File: src/rtl/vram_arbiter_if.sv
// Bundle of requester, arbiter and RAM-port signals for vram_arbiter.
// The slave modport is the arbiter's view; the master modport is the requester/RAM side.
interface vram_arbiter_if #(
    parameter int NREQ = 4,
    parameter int AW   = 16,
    parameter int DW   = 8
);
    logic [NREQ-1:0]    req;
    logic [NREQ-1:0]    req_we;
    logic [NREQ*AW-1:0] req_addr;
    logic [NREQ*DW-1:0] req_wdata;
    logic [NREQ-1:0]    gnt;
    logic [NREQ-1:0]    rvalid;
    logic [DW-1:0]      rdata;
    logic               mem_en;
    logic               mem_we;
    logic [AW-1:0]      mem_addr;
    logic [DW-1:0]      mem_wdata;
    logic [DW-1:0]      mem_rdata;
    logic               busy;

    modport slave (
        input  req, req_we, req_addr, req_wdata, mem_rdata,
        output gnt, rvalid, rdata, mem_en, mem_we, mem_addr, mem_wdata, busy
    );

    modport master (
        output req, req_we, req_addr, req_wdata, mem_rdata,
        input  gnt, rvalid, rdata, mem_en, mem_we, mem_addr, mem_wdata, busy
    );
endinterface

File: src/rtl/vram_arbiter.sv
// Round-robin arbiter sharing one single-port RAM among NREQ requesters,
// granting bursts of up to MAX_BURST beats with one IDLE cycle between grants.
module vram_arbiter #(
    parameter int NREQ      = 4,
    parameter int AW        = 16,
    parameter int DW        = 8,
    parameter int MAX_BURST = 4
) (
    input  logic           clk,
    input  logic           rst,
    vram_arbiter_if.slave  bus
);
    localparam int OW = $clog2(NREQ);
    localparam logic [0:0] ST_IDLE = 1'b0;
    localparam logic [0:0] ST_OWN  = 1'b1;

    logic [0:0]      state_q, state_d;
    logic [OW-1:0]   owner_q, owner_d;
    logic [OW-1:0]   ptr_q, ptr_d;
    logic [3:0]      cnt_q, cnt_d;
    logic [NREQ-1:0] rvalid_q, rvalid_d;
    logic [NREQ-1:0] gnt;
    logic [OW-1:0]   pick;
    logic [OW-1:0]   next_ptr;
    logic            owner_req;
    logic            owner_we;
    logic [AW-1:0]   owner_addr;
    logic [DW-1:0]   owner_wdata;

    // Grants and read-valids are masked during reset so no beat or stale
    // read completion is visible while rst is high.
    genvar gi;
    generate
        for (gi = 0; gi < NREQ; gi++) begin : g_lane
            assign gnt[gi]        = !rst && (state_q == ST_OWN) && (owner_q == OW'(gi)) && bus.req[gi];
            assign rvalid_d[gi]   = gnt[gi] & ~bus.req_we[gi];
            assign bus.gnt[gi]    = gnt[gi];
            assign bus.rvalid[gi] = rvalid_q[gi] & ~rst;
        end
    endgenerate

    // Rotating priority search: first request at or above ptr, wrapping.
    always_comb begin
        logic [OW:0]   sum;
        logic [OW-1:0] cand;
        logic          found;
        pick  = ptr_q;
        found = 1'b0;
        sum   = '0;
        cand  = '0;
        for (int k = 0; k < NREQ; k++) begin
            sum = {1'b0, ptr_q} + (OW+1)'(k);
            if (sum >= (OW+1)'(NREQ)) begin
                sum = sum - (OW+1)'(NREQ);
            end
            cand = sum[OW-1:0];
            if (!found && bus.req[cand]) begin
                pick  = cand;
                found = 1'b1;
            end
        end
    end

    always_comb begin
        owner_req   = 1'b0;
        owner_we    = 1'b0;
        owner_addr  = '0;
        owner_wdata = '0;
        for (int i = 0; i < NREQ; i++) begin
            if (owner_q == OW'(i)) begin
                owner_req   = bus.req[i];
                owner_we    = bus.req_we[i];
                owner_addr  = bus.req_addr[i*AW +: AW];
                owner_wdata = bus.req_wdata[i*DW +: DW];
            end
        end
    end

    assign next_ptr = (owner_q == OW'(NREQ-1)) ? '0 : owner_q + OW'(1);

    always_comb begin
        state_d = state_q;
        owner_d = owner_q;
        ptr_d   = ptr_q;
        cnt_d   = cnt_q;
        case (state_q)
            ST_IDLE: begin
                if (|bus.req) begin
                    state_d = ST_OWN;
                    owner_d = pick;
                    cnt_d   = '0;
                end
            end
            ST_OWN: begin
                if (!owner_req) begin
                    state_d = ST_IDLE;
                    ptr_d   = next_ptr;
                end else begin
                    cnt_d = cnt_q + 4'd1;
                    if (cnt_q == 4'(MAX_BURST - 1)) begin
                        state_d = ST_IDLE;
                        ptr_d   = next_ptr;
                    end
                end
            end
            default: state_d = ST_IDLE;
        endcase
    end

    always_ff @(posedge clk) begin
        if (rst) begin
            state_q  <= ST_IDLE;
            owner_q  <= '0;
            ptr_q    <= '0;
            cnt_q    <= '0;
            rvalid_q <= '0;
        end else begin
            state_q  <= state_d;
            owner_q  <= owner_d;
            ptr_q    <= ptr_d;
            cnt_q    <= cnt_d;
            rvalid_q <= rvalid_d;
        end
    end

    assign bus.mem_en    = |gnt;
    assign bus.mem_we    = bus.mem_en & owner_we;
    assign bus.mem_addr  = owner_addr;
    assign bus.mem_wdata = owner_wdata;
    assign bus.rdata     = bus.mem_rdata;
    assign bus.busy      = (state_q == ST_OWN);
endmodule

File: src/flat_wrapper.sv
// flat-port wrapper written by rule: the top's interface ports become plain ports
module vram_arbiter_flat 
#(
    parameter int NREQ      = 4,
    parameter int AW        = 16,
    parameter int DW        = 8,
    parameter int MAX_BURST = 4
)
  (clk, rst, bus_req, bus_req_we, bus_req_addr, bus_req_wdata, bus_mem_rdata, bus_gnt, bus_rvalid, bus_rdata, bus_mem_en, bus_mem_we, bus_mem_addr, bus_mem_wdata, bus_busy);
  vram_arbiter_if #(.NREQ(NREQ), .AW(AW), .DW(DW)) bus_i ();
  input  logic clk;
  input  logic rst;
  input wire logic [$bits(bus_i.req)-1:0] bus_req;
  input wire logic [$bits(bus_i.req_we)-1:0] bus_req_we;
  input wire logic [$bits(bus_i.req_addr)-1:0] bus_req_addr;
  input wire logic [$bits(bus_i.req_wdata)-1:0] bus_req_wdata;
  input wire logic [$bits(bus_i.mem_rdata)-1:0] bus_mem_rdata;
  output wire logic [$bits(bus_i.gnt)-1:0] bus_gnt;
  output wire logic [$bits(bus_i.rvalid)-1:0] bus_rvalid;
  output wire logic [$bits(bus_i.rdata)-1:0] bus_rdata;
  output wire logic [$bits(bus_i.mem_en)-1:0] bus_mem_en;
  output wire logic [$bits(bus_i.mem_we)-1:0] bus_mem_we;
  output wire logic [$bits(bus_i.mem_addr)-1:0] bus_mem_addr;
  output wire logic [$bits(bus_i.mem_wdata)-1:0] bus_mem_wdata;
  output wire logic [$bits(bus_i.busy)-1:0] bus_busy;
  assign bus_i.req = bus_req;
  assign bus_i.req_we = bus_req_we;
  assign bus_i.req_addr = bus_req_addr;
  assign bus_i.req_wdata = bus_req_wdata;
  assign bus_i.mem_rdata = bus_mem_rdata;
  assign bus_gnt = bus_i.gnt;
  assign bus_rvalid = bus_i.rvalid;
  assign bus_rdata = bus_i.rdata;
  assign bus_mem_en = bus_i.mem_en;
  assign bus_mem_we = bus_i.mem_we;
  assign bus_mem_addr = bus_i.mem_addr;
  assign bus_mem_wdata = bus_i.mem_wdata;
  assign bus_busy = bus_i.busy;
  vram_arbiter #(.NREQ(NREQ), .AW(AW), .DW(DW), .MAX_BURST(MAX_BURST)) u_core (.clk(clk), .rst(rst), .bus(bus_i));
endmodule
File: config.mk
export PLATFORM = ihp-sg13g2
export DESIGN_NAME = vram_arbiter_flat
export DESIGN_NICKNAME = d
export VERILOG_FILES = /design/src/rtl/vram_arbiter_if.sv /design/src/rtl/vram_arbiter.sv /design/src/flat_wrapper.sv
export SDC_FILE = /design/constraint.sdc
export NUM_CORES = 1
export LEC_CHECK = 0
export BUFFER_PORTS_ARGS = -buffer_cell sg13g2_buf_2
export CAP_MARGIN = 10
export CELL_PAD_IN_SITES_DETAIL_PLACEMENT = 1
export CELL_PAD_IN_SITES_GLOBAL_PLACEMENT = 1
export CORE_MARGIN = 24
export CORE_UTILIZATION = 29
export DETAILED_ROUTE_END_ITERATION = 6
export PLACE_DENSITY_LB_ADDON = 0.1
export SYNTH_ARGS = -nofsm -noshare
export SYNTH_HDL_FRONTEND = slang
export SYNTH_SLANG_ARGS = --single-unit
File: constraint.sdc
create_clock -name clk -period 1.3 [get_ports clk]
set_input_delay 0.065 -clock clk [delete_from_list [all_inputs] [get_ports clk]]
set_output_delay 0.065 -clock clk [all_outputs]
set_load 0.02 [all_outputs]
After elaboration in Yosys (flattened, before gate mapping)
Index checks and enable logic that the tools add are counted.
{ "totals": {"out_inout_bits": 43, "in_bits": 114, "elab_cells": 111, "reg_bits": 13} }
{ "classes": {"eq_ne": 7, "add_sub_neg": 9, "order_cmp": 8, "reduce_logical": 22, "bitwise_logic": 15, "muxes": 45} }
{ "ops": {"columns": ["cell", "n"], "rows": [
  ["$mux 16", 4],
  ["$mux 8", 4],
  ["$mux 2", 11],
  ["$mux 1", 18],
  ["$logic_and 1x1->1", 12],
  ["$lt 2x3->1 const B", 4],
  ["$and 1x1->1", 9],
  ["$ge 3x3->1 const B", 3],
  ["$bmux 1 s2", 4],
  ["$mux 4", 2],
  ["$pmux 4 s2", 1],
  ["$reduce_or 4->1", 2],
  ["$sub 2x1->2 const B", 4],
  ["$add 2x2->3 const B", 2],
  ["$not 1->1", 6],
  ["$reduce_and 2->1", 3],
  ["$add 4x1->4 const B", 1],
  ["$eq 2x2->1 const B", 2],
  ["$eq 4x2->1 const B", 1],
  ["$logic_not 1->1", 4],
  ["$ne 2x2->1 const B", 2],
  ["$add 2x1->3 const B", 1],
  ["$ge 2x3->1 const B", 1],
  ["$add 2x1->2 const B", 1],
  ["other kinds (4)", 4]
]} }

Depth between registers and ports, before layout
Gate-level depths: netlist of run 1.
{ "depth": {"depth_word": 14, "depth_mapped": 5, "depth_no_buf": 4} }

Least setup slack after synthesis of run 1
No wires, ideal clock.
{ "synth_path": {"path_type": "register to register", "startpoint": "reg u_core.state_q (netlist: u_core.bus.busy)", "endpoint": "reg u_core.rvalid_q[1]", "slack_ns": 0.316, "period_less_slack_ns": 0.984, "setup_time_ns": 0.121, "stages_incl_launch_ff": 5, "path_buffers": 0, "t_required_ns": 1.179, "arrival_time_ns": 0.863, "path_cell_list": "dfrbpq_1 -> nor2b_1 -> nand2_1 -> nor3_1 -> nor2b_1"} }
{ "synth_via": {"elab_chain_len": 4} }
{ "synth_lines": {"columns": ["element", "line_no", "text"], "rows": [
  ["start, declared", "vram_arbiter.sv:17", "logic [0:0] state_q, state_d;"],
  ["start signal, assigned", "vram_arbiter.sv:118", "state_q <= state_d;"],
  ["$logic_and 1x1->1 (3 in a row)", "vram_arbiter.sv:35", "assign gnt[gi] = !rst && (state_q == ST_OWN) && (owner_q == OW'(gi)) && bus.req[gi];"],
  ["named net bus_gnt[1]", "flat_wrapper.sv:18", "output wire logic [$bits(bus_i.gnt)-1:0] bus_gnt;"],
  ["$and 1x1->1", "vram_arbiter.sv:36", "assign rvalid_d[gi] = gnt[gi] & ~bus.req_we[gi];"],
  ["end signal, assigned", "vram_arbiter.sv:122", "rvalid_q <= rvalid_d;"],
  ["end, declared", "vram_arbiter.sv:21", "logic [NREQ-1:0] rvalid_q, rvalid_d;"]
]} }
The timed path passes the listed nets, and every way through them passes these cells.
A chain may end at the register's enable or synchronous reset.

Worst setup path after layout of run 1
{ "layout_path": {"startpoint": "reg u_core.owner_q[1]", "endpoint": "out bus_mem_addr[11]"} }
{ "layout_via": {"elab_chain_len": 5, "word_cells_on_any_way": 8, "cone_classes": "eq/ne (3); mux (4); reduce/logical (1)"} }
{ "layout_lines": {"columns": ["element", "line_no", "text"], "rows": [
  ["start, declared", "vram_arbiter.sv:18", "logic [OW-1:0] owner_q, owner_d;"],
  ["start signal, assigned", "vram_arbiter.sv:119", "owner_q <= owner_d;"],
  ["$logic_not 2->1", "vram_arbiter.sv:70", "if (owner_q == OW'(i)) begin"],
  ["$mux 16 (3 in a row)", "vram_arbiter.sv:70", null],
  ["$mux 16 (*)", "vram_arbiter.sv:70", null],
  ["end, declared", "flat_wrapper.sv:23", "output wire logic [$bits(bus_i.mem_addr)-1:0] bus_mem_addr;"]
]} }
Every way passes the cells marked *; elsewhere a longest branch is shown, timed or not.

==> results.yml, run 1 <==
grt:
  grt_first_pass_wirelength_microns: 14100
  grt_pass1_vias: 1603
  grt_max_degree: 9
  antenna_found_initial: 0
  grt-ovfl-total: 0
  grt_use_total_pct: 6.940
floorplanning:
  tap_cells: 0
  io_pins: 157
  fp-row-count: 23
  dieArea_sq_um: 19620
  die_x_microns: 140.1
  die_y_microns: 140.1
  initial_core_util_pct: 30.84
  coreArea_sq_um: 7971
route:
  initialDrtViolationCount: 94
  via_per_inst: 5.473
  drc_errors: 0
  dr_total_vias: 1538
  wire_per_inst_microns: 36.46
  drtAntennaViolNets: 0
  drtPass1Iterations: 4
  routed_wl_microns: 10240
flow_run:
  maxCapViolCount: 0
clocking:
  clk_latency_ns: 0.18
  ctsRootBufferMaster: "buf_4"
  cts_tree: "built"
  cts_sinks: 13
  hold_buffers: 0
  clk_pin_slew_ns: 0.05
  clk_path_buf_depth: 2
  cts_buffers: 3
  htreeDepth: 1
logic_synthesis:
  synth_seq_cells: 13
  syn_area_sq_um: 2459
  ys_types: 27
  syn_inst: 127
  yosys_warnings: 1
  yosysSeqAreaShare_pct: 25.90
  synth_area_per_cell_sq_um: 19.36
min_path:
  hold_path.class: "input port to flip-flop"
pwr:
  p_leak_nw: 251.8
  ir_drop_mv: 2.667
  p_comb_share_pct: 48.2
  power_density_nw_per_um2: 386.4
  swShare_pct: 28.42
  power.total_w: 0.001488
  power_frac_seq_pct: 40.2
  switchingPower_w: 0.0004229
  pwr-share-clk_pct: 11.6
  internal-power_w: 0.001065
timing:
  fin_crit_ns: 1.200
  tightestPinTransition_ns: 0.2243
  timing.final.ws_setup_ns: 0.1001
  rsz0062_at_grt: "false"
  post-route-period-util_pct: 92.30
  fin_setup_tns_ns: 0
  fmax_mhz: 833.4
  finalSetupViolCount: 0
  finalMaxSlewViolations: 0
  skew_ns: 0.004232
  maxSlewHeadroom_pct: 91.06
  hold_viol_final: 0
  drv_fanout: 0
layout:
  drive_above_1_share_pct: 53.38
  areaGrowthSynthToFinish_pct: 56.61
  register_area_sq_um: 636.9
  multi_input_area_sq_um: 1635
  fillCellCount: 584
  n_antenna_cell: 0
  fin_util_pct: 48.30
  nets: 396
placement:
  dpl_worst_slack_ns: 0.1886
  io_buffers: 140
  gp_routability_congestion: 0.6357
  hpwl_microns: 9314
critical_path:
  rr_endpoint: "u_core.cnt_q[2]"
  cp_top_family: "buffers and inverters"
  setup.worst_path.class: "flip-flop to output port"
  worstSetupEndpointType: "output port"
  crit_slowest_cell: "dfrbpq_1"
  crit_fanout: 8
  critPathLaunchType: "flip-flop"
  crit_required_ns: 1.24
  critPathLaunch: "u_core.owner_q[1]"
  cp.depth: 4
  crit_path_cell_trace: "buf_4, buf_8, mux4_1, buf_2"
  crit_end: "bus_mem_addr[11]"
  rrSetupSlack_ns: 0.18
  worst-r2r-cell-count: 5
  critical_path_arrival_ns: 1.13
  r2r-start: "u_core.owner_q[0]"
  slowest_delay_ns: 0.32
  worst-path-buf-inv: 3
status:
  outcome: "complete, no violations"
-- logic make-up (layout without fill, tap and decap cells) --
| group | count (synthesis) | in the layout | synth area share [%] |
|---|---|---|---|
| xor gates and xnor gates | 3 | 3 | 1.771 |
| other | 1 | 13 | 0.2952 |
| and+or+nand+nor | 43 | 43 | 16.02 |
| buffers and inverters | 22 | 164 | 7.306 |
| AOI/OAI and AO/OA | 18 | 18 | 7.674 |
| muxes | 27 | 27 | 41.03 |
| DFF | 13 | 13 | 25.90 |
-- sequential cells by signal, summed over array words and instances, names as in the netlist --
name             flops
u_core.bus.busy      1
u_core.rvalid_q      4
u_core.cnt_q         4
u_core.owner_q       2
u_core.ptr_q         2
-- layer usage --
metal	global-route usage [%]	wire (microns)	vias up	part of all wire, %
Metal3	9.495	4128	22	40
Metal5	0	0	-	0
Metal4	0.02357	152	0	1.5
Metal2	19.45	5964	701	58
Metal1	-	-	815	-
-- what timing repair did --
item,in CTS,in global routing
pin swaps,0,0
setup buffers,0,2
endpoints found under the setup margin,7,9
resized for setup,1,1
-- cell usage after synthesis --
cell,count,area share [%]
a21o_1,2,1.0
a21oi_1,6,2.2
a221oi_1,3,1.8
a22oi_1,1,0.44
and2_1,4,1.5
and3_1,1,0.52
buf_1,10,3.0
buf_2,4,1.5
buf_4,3,1.8
dfrbpq_1,13,26
inv_1,5,1.1
mux2_1,1,0.74
mux4_1,26,40
nand2_1,5,1.5
nand2b_1,2,0.74
nand3_1,3,1.1
nand4_1,1,0.44
nor2_1,4,1.2
nor2_2,1,0.44
nor2b_1,9,3.3
nor3_1,8,3.0
nor4_2,1,0.89
o21ai_1,6,2.2
or2_1,4,1.5
tiehi,1,0.30
xnor2_1,1,0.59
xor2_1,2,1.2
-- per-stage QoR --
step                instance area (sq um)  std cells  hold WS [ns]
global placement                     3783        275        0.1301
CTS                                  3834        279      0.005616
finish                               3850        281       0.01060
global route                         3850        281      0.002392
detailed placement                   3783        275        0.1301
floorplan                            2546        139        0.1178
-- cell type report --
class | instances | share of cell area, %
timing repair buffer | 155 | 36.57
clock inverter | 1 | 0.1414
inverter | 5 | 0.7069
sequential | 13 | 16.54
multi-input combinational | 91 | 42.46
tie | 13 | 2.451
clock buffer | 3 | 1.131
-- power by group through the flow --
stage / Sequential [W] / Clock [W] / Combinational (W)
3_3_place_gp: 0.000604 / 0 / 0.000709
4_1_cts: 0.000598 / 0.000181 / 0.000719
6_report: 0.000598 / 0.000173 / 0.000717
3_5_place_dp: 0.000605 / 0 / 0.000717
2_1_floorplan: 0.000593 / 0 / 0.000457
5_1_grt: 0.000601 / 0.000197 / 0.000765
-- worst min path at each step --
stage | start | endpoint | slack, ns | depth (start not counted)
after floorplan | bus_req_we[0] | u_core.rvalid_q[0] | 0.12 | 1
after global placement | bus_mem_rdata[1] | bus_rdata[1] | 0.13 | 0
after detailed placement | bus_mem_rdata[1] | bus_rdata[1] | 0.13 | 0
after CTS | bus_req_we[3] | u_core.rvalid_q[3] | 0.006 | 2
after global routing | bus_req_we[2] | u_core.rvalid_q[2] | 0.002 | 2
final | bus_req_we[3] | u_core.rvalid_q[3] | 0.01 | 2
-- layout by cell type, fill, tap and decap left out, drive strengths merged --
master	count
buf	158
mux4	26
dfrbpq	13
tiehi	13
nor2b	9
nor3	8
inv	6
o21ai	6
a21oi	6
nand2	5
nor2	5
and2	4
or2	4
nand3	3
a221oi	3
nand2b	2
xor2	2
a21o	2
nor4	1
a22oi	1
xnor2	1
and3	1
nand4	1
mux2	1
(Power assumes the default switching activity.)
==> run 2, diff against run 1 <==
- RECOVER_POWER: unset -> 25
- SLEW_MARGIN: unset -> 20
==> run 2 against run 1 <==
Against the previous run: via count fell by 0.20%; sequential power is essentially flat; critical endpoint unchanged; final area is 0.24% lower; flip-flop and latch count stayed put; cell count unchanged; global-route usage did not move.
==> results.yml, run 2 (same netlist as run 1, synthesis figures left out) <==
clocking:
  clk_pin_slew_ns: 0.05
  hold_buffers: 0
  cts_buffers: 3
  ctsRootBufferMaster: "buf_4"
  cts_tree: "built"
  clk_path_buf_depth: 2
  htreeDepth: 1
  clk_latency_ns: 0.18
  cts_sinks: 13
layout:
  final_cell_mix: "buf_2 (138), mux4_1 (26), buf_1 (15), dfrbpq_1 (13), tiehi (13)"
  register_area_sq_um: 636.9
  layout_commonest_cell: "buf_2"
  areaGrowthSynthToFinish_pct: 56.24
  fillCellCount: 587
  largestRegisters: "u_core.cnt_q (4), u_core.rvalid_q (4)"
  multi_input_area_sq_um: 1635
  drive_above_1_share_pct: 51.60
  n_antenna_cell: 0
  nets: 396
critical_path:
  critPathLaunchType: "flip-flop"
  crit_required_ns: 1.24
  setup.worst_path.class: "flip-flop to output port"
  r2r-start: "u_core.owner_q[0]"
  worstSetupEndpointType: "output port"
  crit_fanout: 8
  slowest_delay_ns: 0.32
  rr_endpoint: "u_core.cnt_q[2]"
  crit_path_cell_trace: "buf_4, buf_8, mux4_1, buf_2"
  crit_slowest_cell: "dfrbpq_1"
  worst-r2r-cell-count: 5
  cp_top_family: "buffers and inverters"
  rrSetupSlack_ns: 0.17
  critical_path_arrival_ns: 1.13
  cp.depth: 4
  worst-path-buf-inv: 3
timing:
  skew_ns: 0.004197
  fmax_mhz: 833.7
  drv_fanout: 0
  rsz0062_at_grt: "false"
  worst_hold_slack_ns: 0.01063
  finalMaxSlewViolations: 0
  maxSlewHeadroom_pct: 91.06
  finalSetupViolCount: 0
  fin_setup_tns_ns: 0
  fin_crit_ns: 1.200
  tightestPinTransition_ns: 0.2242
  post-route-period-util_pct: 92.27
  hold_viol_final: 0
  timing.final.ws_setup_ns: 0.1005
floorplanning:
  dieArea_sq_um: 19620
  coreArea_sq_um: 7971
  io_pins: 157
  die_x_microns: 140.1
  tap_cells: 0
  initial_core_util_pct: 30.84
  fp-row-count: 23
  die_y_microns: 140.1
flow_run:
  maxCapViolCount: 0
min_path:
  hold-path-endpoint: "u_core.rvalid_q[3]"
  hold_path_depth: 2
  hold_path.class: "input port to flip-flop"
  min-delay-start: "bus_req_we[3]"
pwr:
  power_density_nw_per_um2: 387.0
  p_leak_nw: 251.4
  ir_drop_mv: 2.667
  power.total_w: 0.001486
route:
  via_per_inst: 5.463
  dr_total_vias: 1535
  drtAntennaViolNets: 0
  metal3_length_microns: 4121
  drtPass1Iterations: 4
  drc_errors: 0
  routed_wl_microns: 10230
  wl_metal4_microns: 152
  wire_per_inst_microns: 36.40
  initialDrtViolationCount: 96
  wl_metal2_microns: 5956
status:
  outcome: "complete, no violations"
grt:
  grt_first_pass_wirelength_microns: 14100
  antenna_found_initial: 0
  grt_max_degree: 9
  grt-ovfl-total: 0
  grt_use_total_pct: 6.940
  grt_pass1_vias: 1603
placement:
  gp_routability_congestion: 0.6357
  hpwl_microns: 9314
  dpl_worst_slack_ns: 0.1886
  io_buffers: 140
run 2: cell count changes in the layout (fill, tap and decap cells not counted):
cell	previous run	this run
buf_1	10	15
buf_2	143	138
run 2: per-stage QoR:
stage	area [sq um]	std cells	utilization, %
2_1_floorplan	2546	139	-
3_3_place_gp	3783	275	47.46
4_1_cts	3834	279	48.10
3_5_place_dp	3783	275	47.46
6_report	3841	281	48.19
5_1_grt	3841	281	48.19
run 2: layout make-up:
| cell class | count | share of cell area, % |
|---|---|---|
| multi-input combinational | 91 | 42.56 |
| timing repair buffer | 155 | 36.42 |
| sequential | 13 | 16.58 |
| tie | 13 | 2.456 |
| clock buffer | 3 | 1.134 |
| inverter | 5 | 0.7086 |
| clock inverter | 1 | 0.1417 |
run 2: power by group:
part,switching (W),internal (W),total [W]
Combinational,0.000313,0.000403,0.000716
Sequential,0.0000249,0.000573,0.000598
Clock,0.0000849,0.0000874,0.000173
run 2: worst max path at each step:
stage                                  from            endpoint
after floorplan             u_core.bus.busy  u_core.rvalid_q[1]
after global placement    u_core.owner_q[0]    bus_mem_wdata[2]
after detailed placement  u_core.owner_q[0]    bus_mem_wdata[2]
after CTS                 u_core.owner_q[0]    bus_mem_addr[11]
after global routing      u_core.owner_q[1]    bus_mem_wdata[6]
final                     u_core.owner_q[1]    bus_mem_addr[11]
run 2: timing repair:
action / in CTS / in global routing
setup endpoints to repair: 7 / 9
setup buffers: 0 / 2
gates resized for setup: 1 / 1
run 2: per-layer routing:
metal	share of wire [%]	GRT usage [%]	vias up
Metal5	0	0	-
Metal4	1.5	0.02357	0
Metal1	-	-	815
Metal2	58	19.45	698
Metal3	40	9.495	22
==> run 3, diff against run 2 <==
- BUFFER_PORTS_ARGS: -buffer_cell sg13g2_buf_2 -> -buffer_cell sg13g2_buf_4
==> run 3 against run 2 <==
Against the previous run: total power up 8.4%; hold slack gained 0.0015 ns; routed wire length rose by 4.5%; clock power grew 3%; die area stayed put; critical path type unchanged; largest cell class is now buffers; largest power group unchanged; highest routed layer unchanged.
==> results.yml, run 3 (same netlist as run 1, synthesis figures left out) <==
status:
  outcome: "complete, no violations"
grt:
  antenna_found_initial: 0
  grt-ovfl-total: 0
  grt_use_total_pct: 7.335
  grt_max_degree: 9
  grt_first_pass_wirelength_microns: 14860
  grt_pass1_vias: 1651
clocking:
  cts_buffers: 3
  clk_latency_ns: 0.18
  clk_path_buf_depth: 2
  ctsRootBufferMaster: "buf_4"
  htreeDepth: 1
  cts_sinks: 13
  clk_pin_slew_ns: 0.05
  cts_tree: "built"
  hold_buffers: 0
  postCtsSetupBuffers: 0
placement:
  dp_cells: 276
  hpwl_microns: 9916
  dpl_worst_slack_ns: 0.1959
  gp_routability_congestion: 0.6292
  io_buffers: 140
floorplanning:
  tap_cells: 0
  die_y_microns: 140.1
  dieArea_sq_um: 19620
  initial_core_util_pct: 30.84
  coreArea_sq_um: 7971
  io_pins: 157
  die_x_microns: 140.1
  fp-row-count: 23
critical_path:
  critPathLaunchType: "flip-flop"
  crit_fanout: 8
  worstSetupEndpointType: "output port"
  crit_required_ns: 1.24
  critical_path_arrival_ns: 1.13
  setup.worst_path.class: "flip-flop to output port"
layout:
  final_cells: 280
  nets: 395
  fillCellCount: 515
  drive_above_1_share_pct: 50.71
  largestRegisters: "u_core.cnt_q (4), u_core.rvalid_q (4)"
  final_cell_mix: "buf_4 (138), mux4_1 (26), buf_1 (17), dfrbpq_1 (13), tiehi (13)"
  areaGrowthSynthToFinish_pct: 84.80
  layout_commonest_cell: "buf_4"
  n_antenna_cell: 0
timing:
  finalSetupViolCount: 0
  timing.final.ws_setup_ns: 0.1062
  tightestPinTransition_ns: 0.3082
  skew_ns: 0.003518
  drv_fanout: 0
  fmax_mhz: 837.7
  fin_setup_tns_ns: 0
  maxSlewHeadroom_pct: 87.71
  rsz0062_at_grt: "false"
  fin_crit_ns: 1.194
  finalMaxSlewViolations: 0
  hold_viol_final: 0
  post-route-period-util_pct: 91.83
pwr:
  p_leak_nw: 232.7
  power_density_nw_per_um2: 354.6
  ir_drop_mv: 5.468
route:
  drc_errors: 0
  initialDrtViolationCount: 76
  drtPass1Iterations: 4
  drtAntennaViolNets: 0
  dr_total_vias: 1490
  via_per_inst: 5.321
  wire_per_inst_microns: 38.16
  routed_wl_microns: 10690
min_path:
  hold_path.class: "input port to flip-flop"
flow_run:
  maxCapViolCount: 0
run 3: changes by cell type in the layout (fill, tap and decap cells not counted):
cell / delta
buf_1: +2
buf_2: -136
buf_4: +134
buf_8: -1
run 3: repair_timing:
item                                    4_1_cts  5_1_grt
gates resized for setup                       1        1
endpoints found under the hold margin         0        0
endpoints found under the setup margin        8        4
run 3: per-layer routing:
metal	routed length [microns]	track usage (%)	vias to the layer above
Metal2	6479	20.72	653
Metal1	-	-	815
Metal4	223	0.4715	0
Metal5	0	0	-
Metal3	3981	9.568	22
run 3: where the power goes:
part | switching (W) | internal (W)
logic | 0.000325 | 0.000516
registers | 0.0000176 | 0.000572
clock network | 0.0000913 | 0.0000876
run 3: stage by stage:
step	area [sq um]	utilization (%)	total power (W)	hold WS [ns]
5_1_grt	4543	57.00	0.001683	0.01118
3_3_place_gp	4527	56.79	0.001441	0.1301
2_1_floorplan	2546	-	0.001050	0.1178
6_report	4543	57.00	0.001611	0.01209
3_5_place_dp	4527	56.79	0.001451	0.1301
4_1_cts	4578	57.43	0.001628	0.01054
run 3: final timing paths:
| kind | from | end | slack, ns | cells past startpoint |
|---|---|---|---|---|
| worst min-delay path | bus_req_we[1] | u_core.rvalid_q[1] | 0.01 | 2 |
| worst max register to register | u_core.owner_q[0] | u_core.ptr_q[1] | 0.25 | 4 |
| worst max-delay path | u_core.owner_q[1] | bus_mem_addr[1] | 0.11 | 4 |
| worst min register to register | u_core.cnt_q[0] | u_core.cnt_q[0] | 0.35 | 2 |
run 3: cell type report:
cell class / instances / area [sq um] / area share (%)
clock inverter: 1 / 5.443 / 0.1198
tie: 13 / 94.35 / 2.077
clock buffer: 3 / 43.55 / 0.9585
sequential: 13 / 636.9 / 14.02
timing repair buffer: 154 / 2101 / 46.25
multi-input combinational: 91 / 1635 / 35.98
inverter: 5 / 27.22 / 0.5990
run 3: critical path, stage by stage (launching register included):
cell and delay [ns]:
dfrbpq_1 0.21, buf_1 0.19, buf_1 0.27, mux4_1 0.20, buf_4 0.09
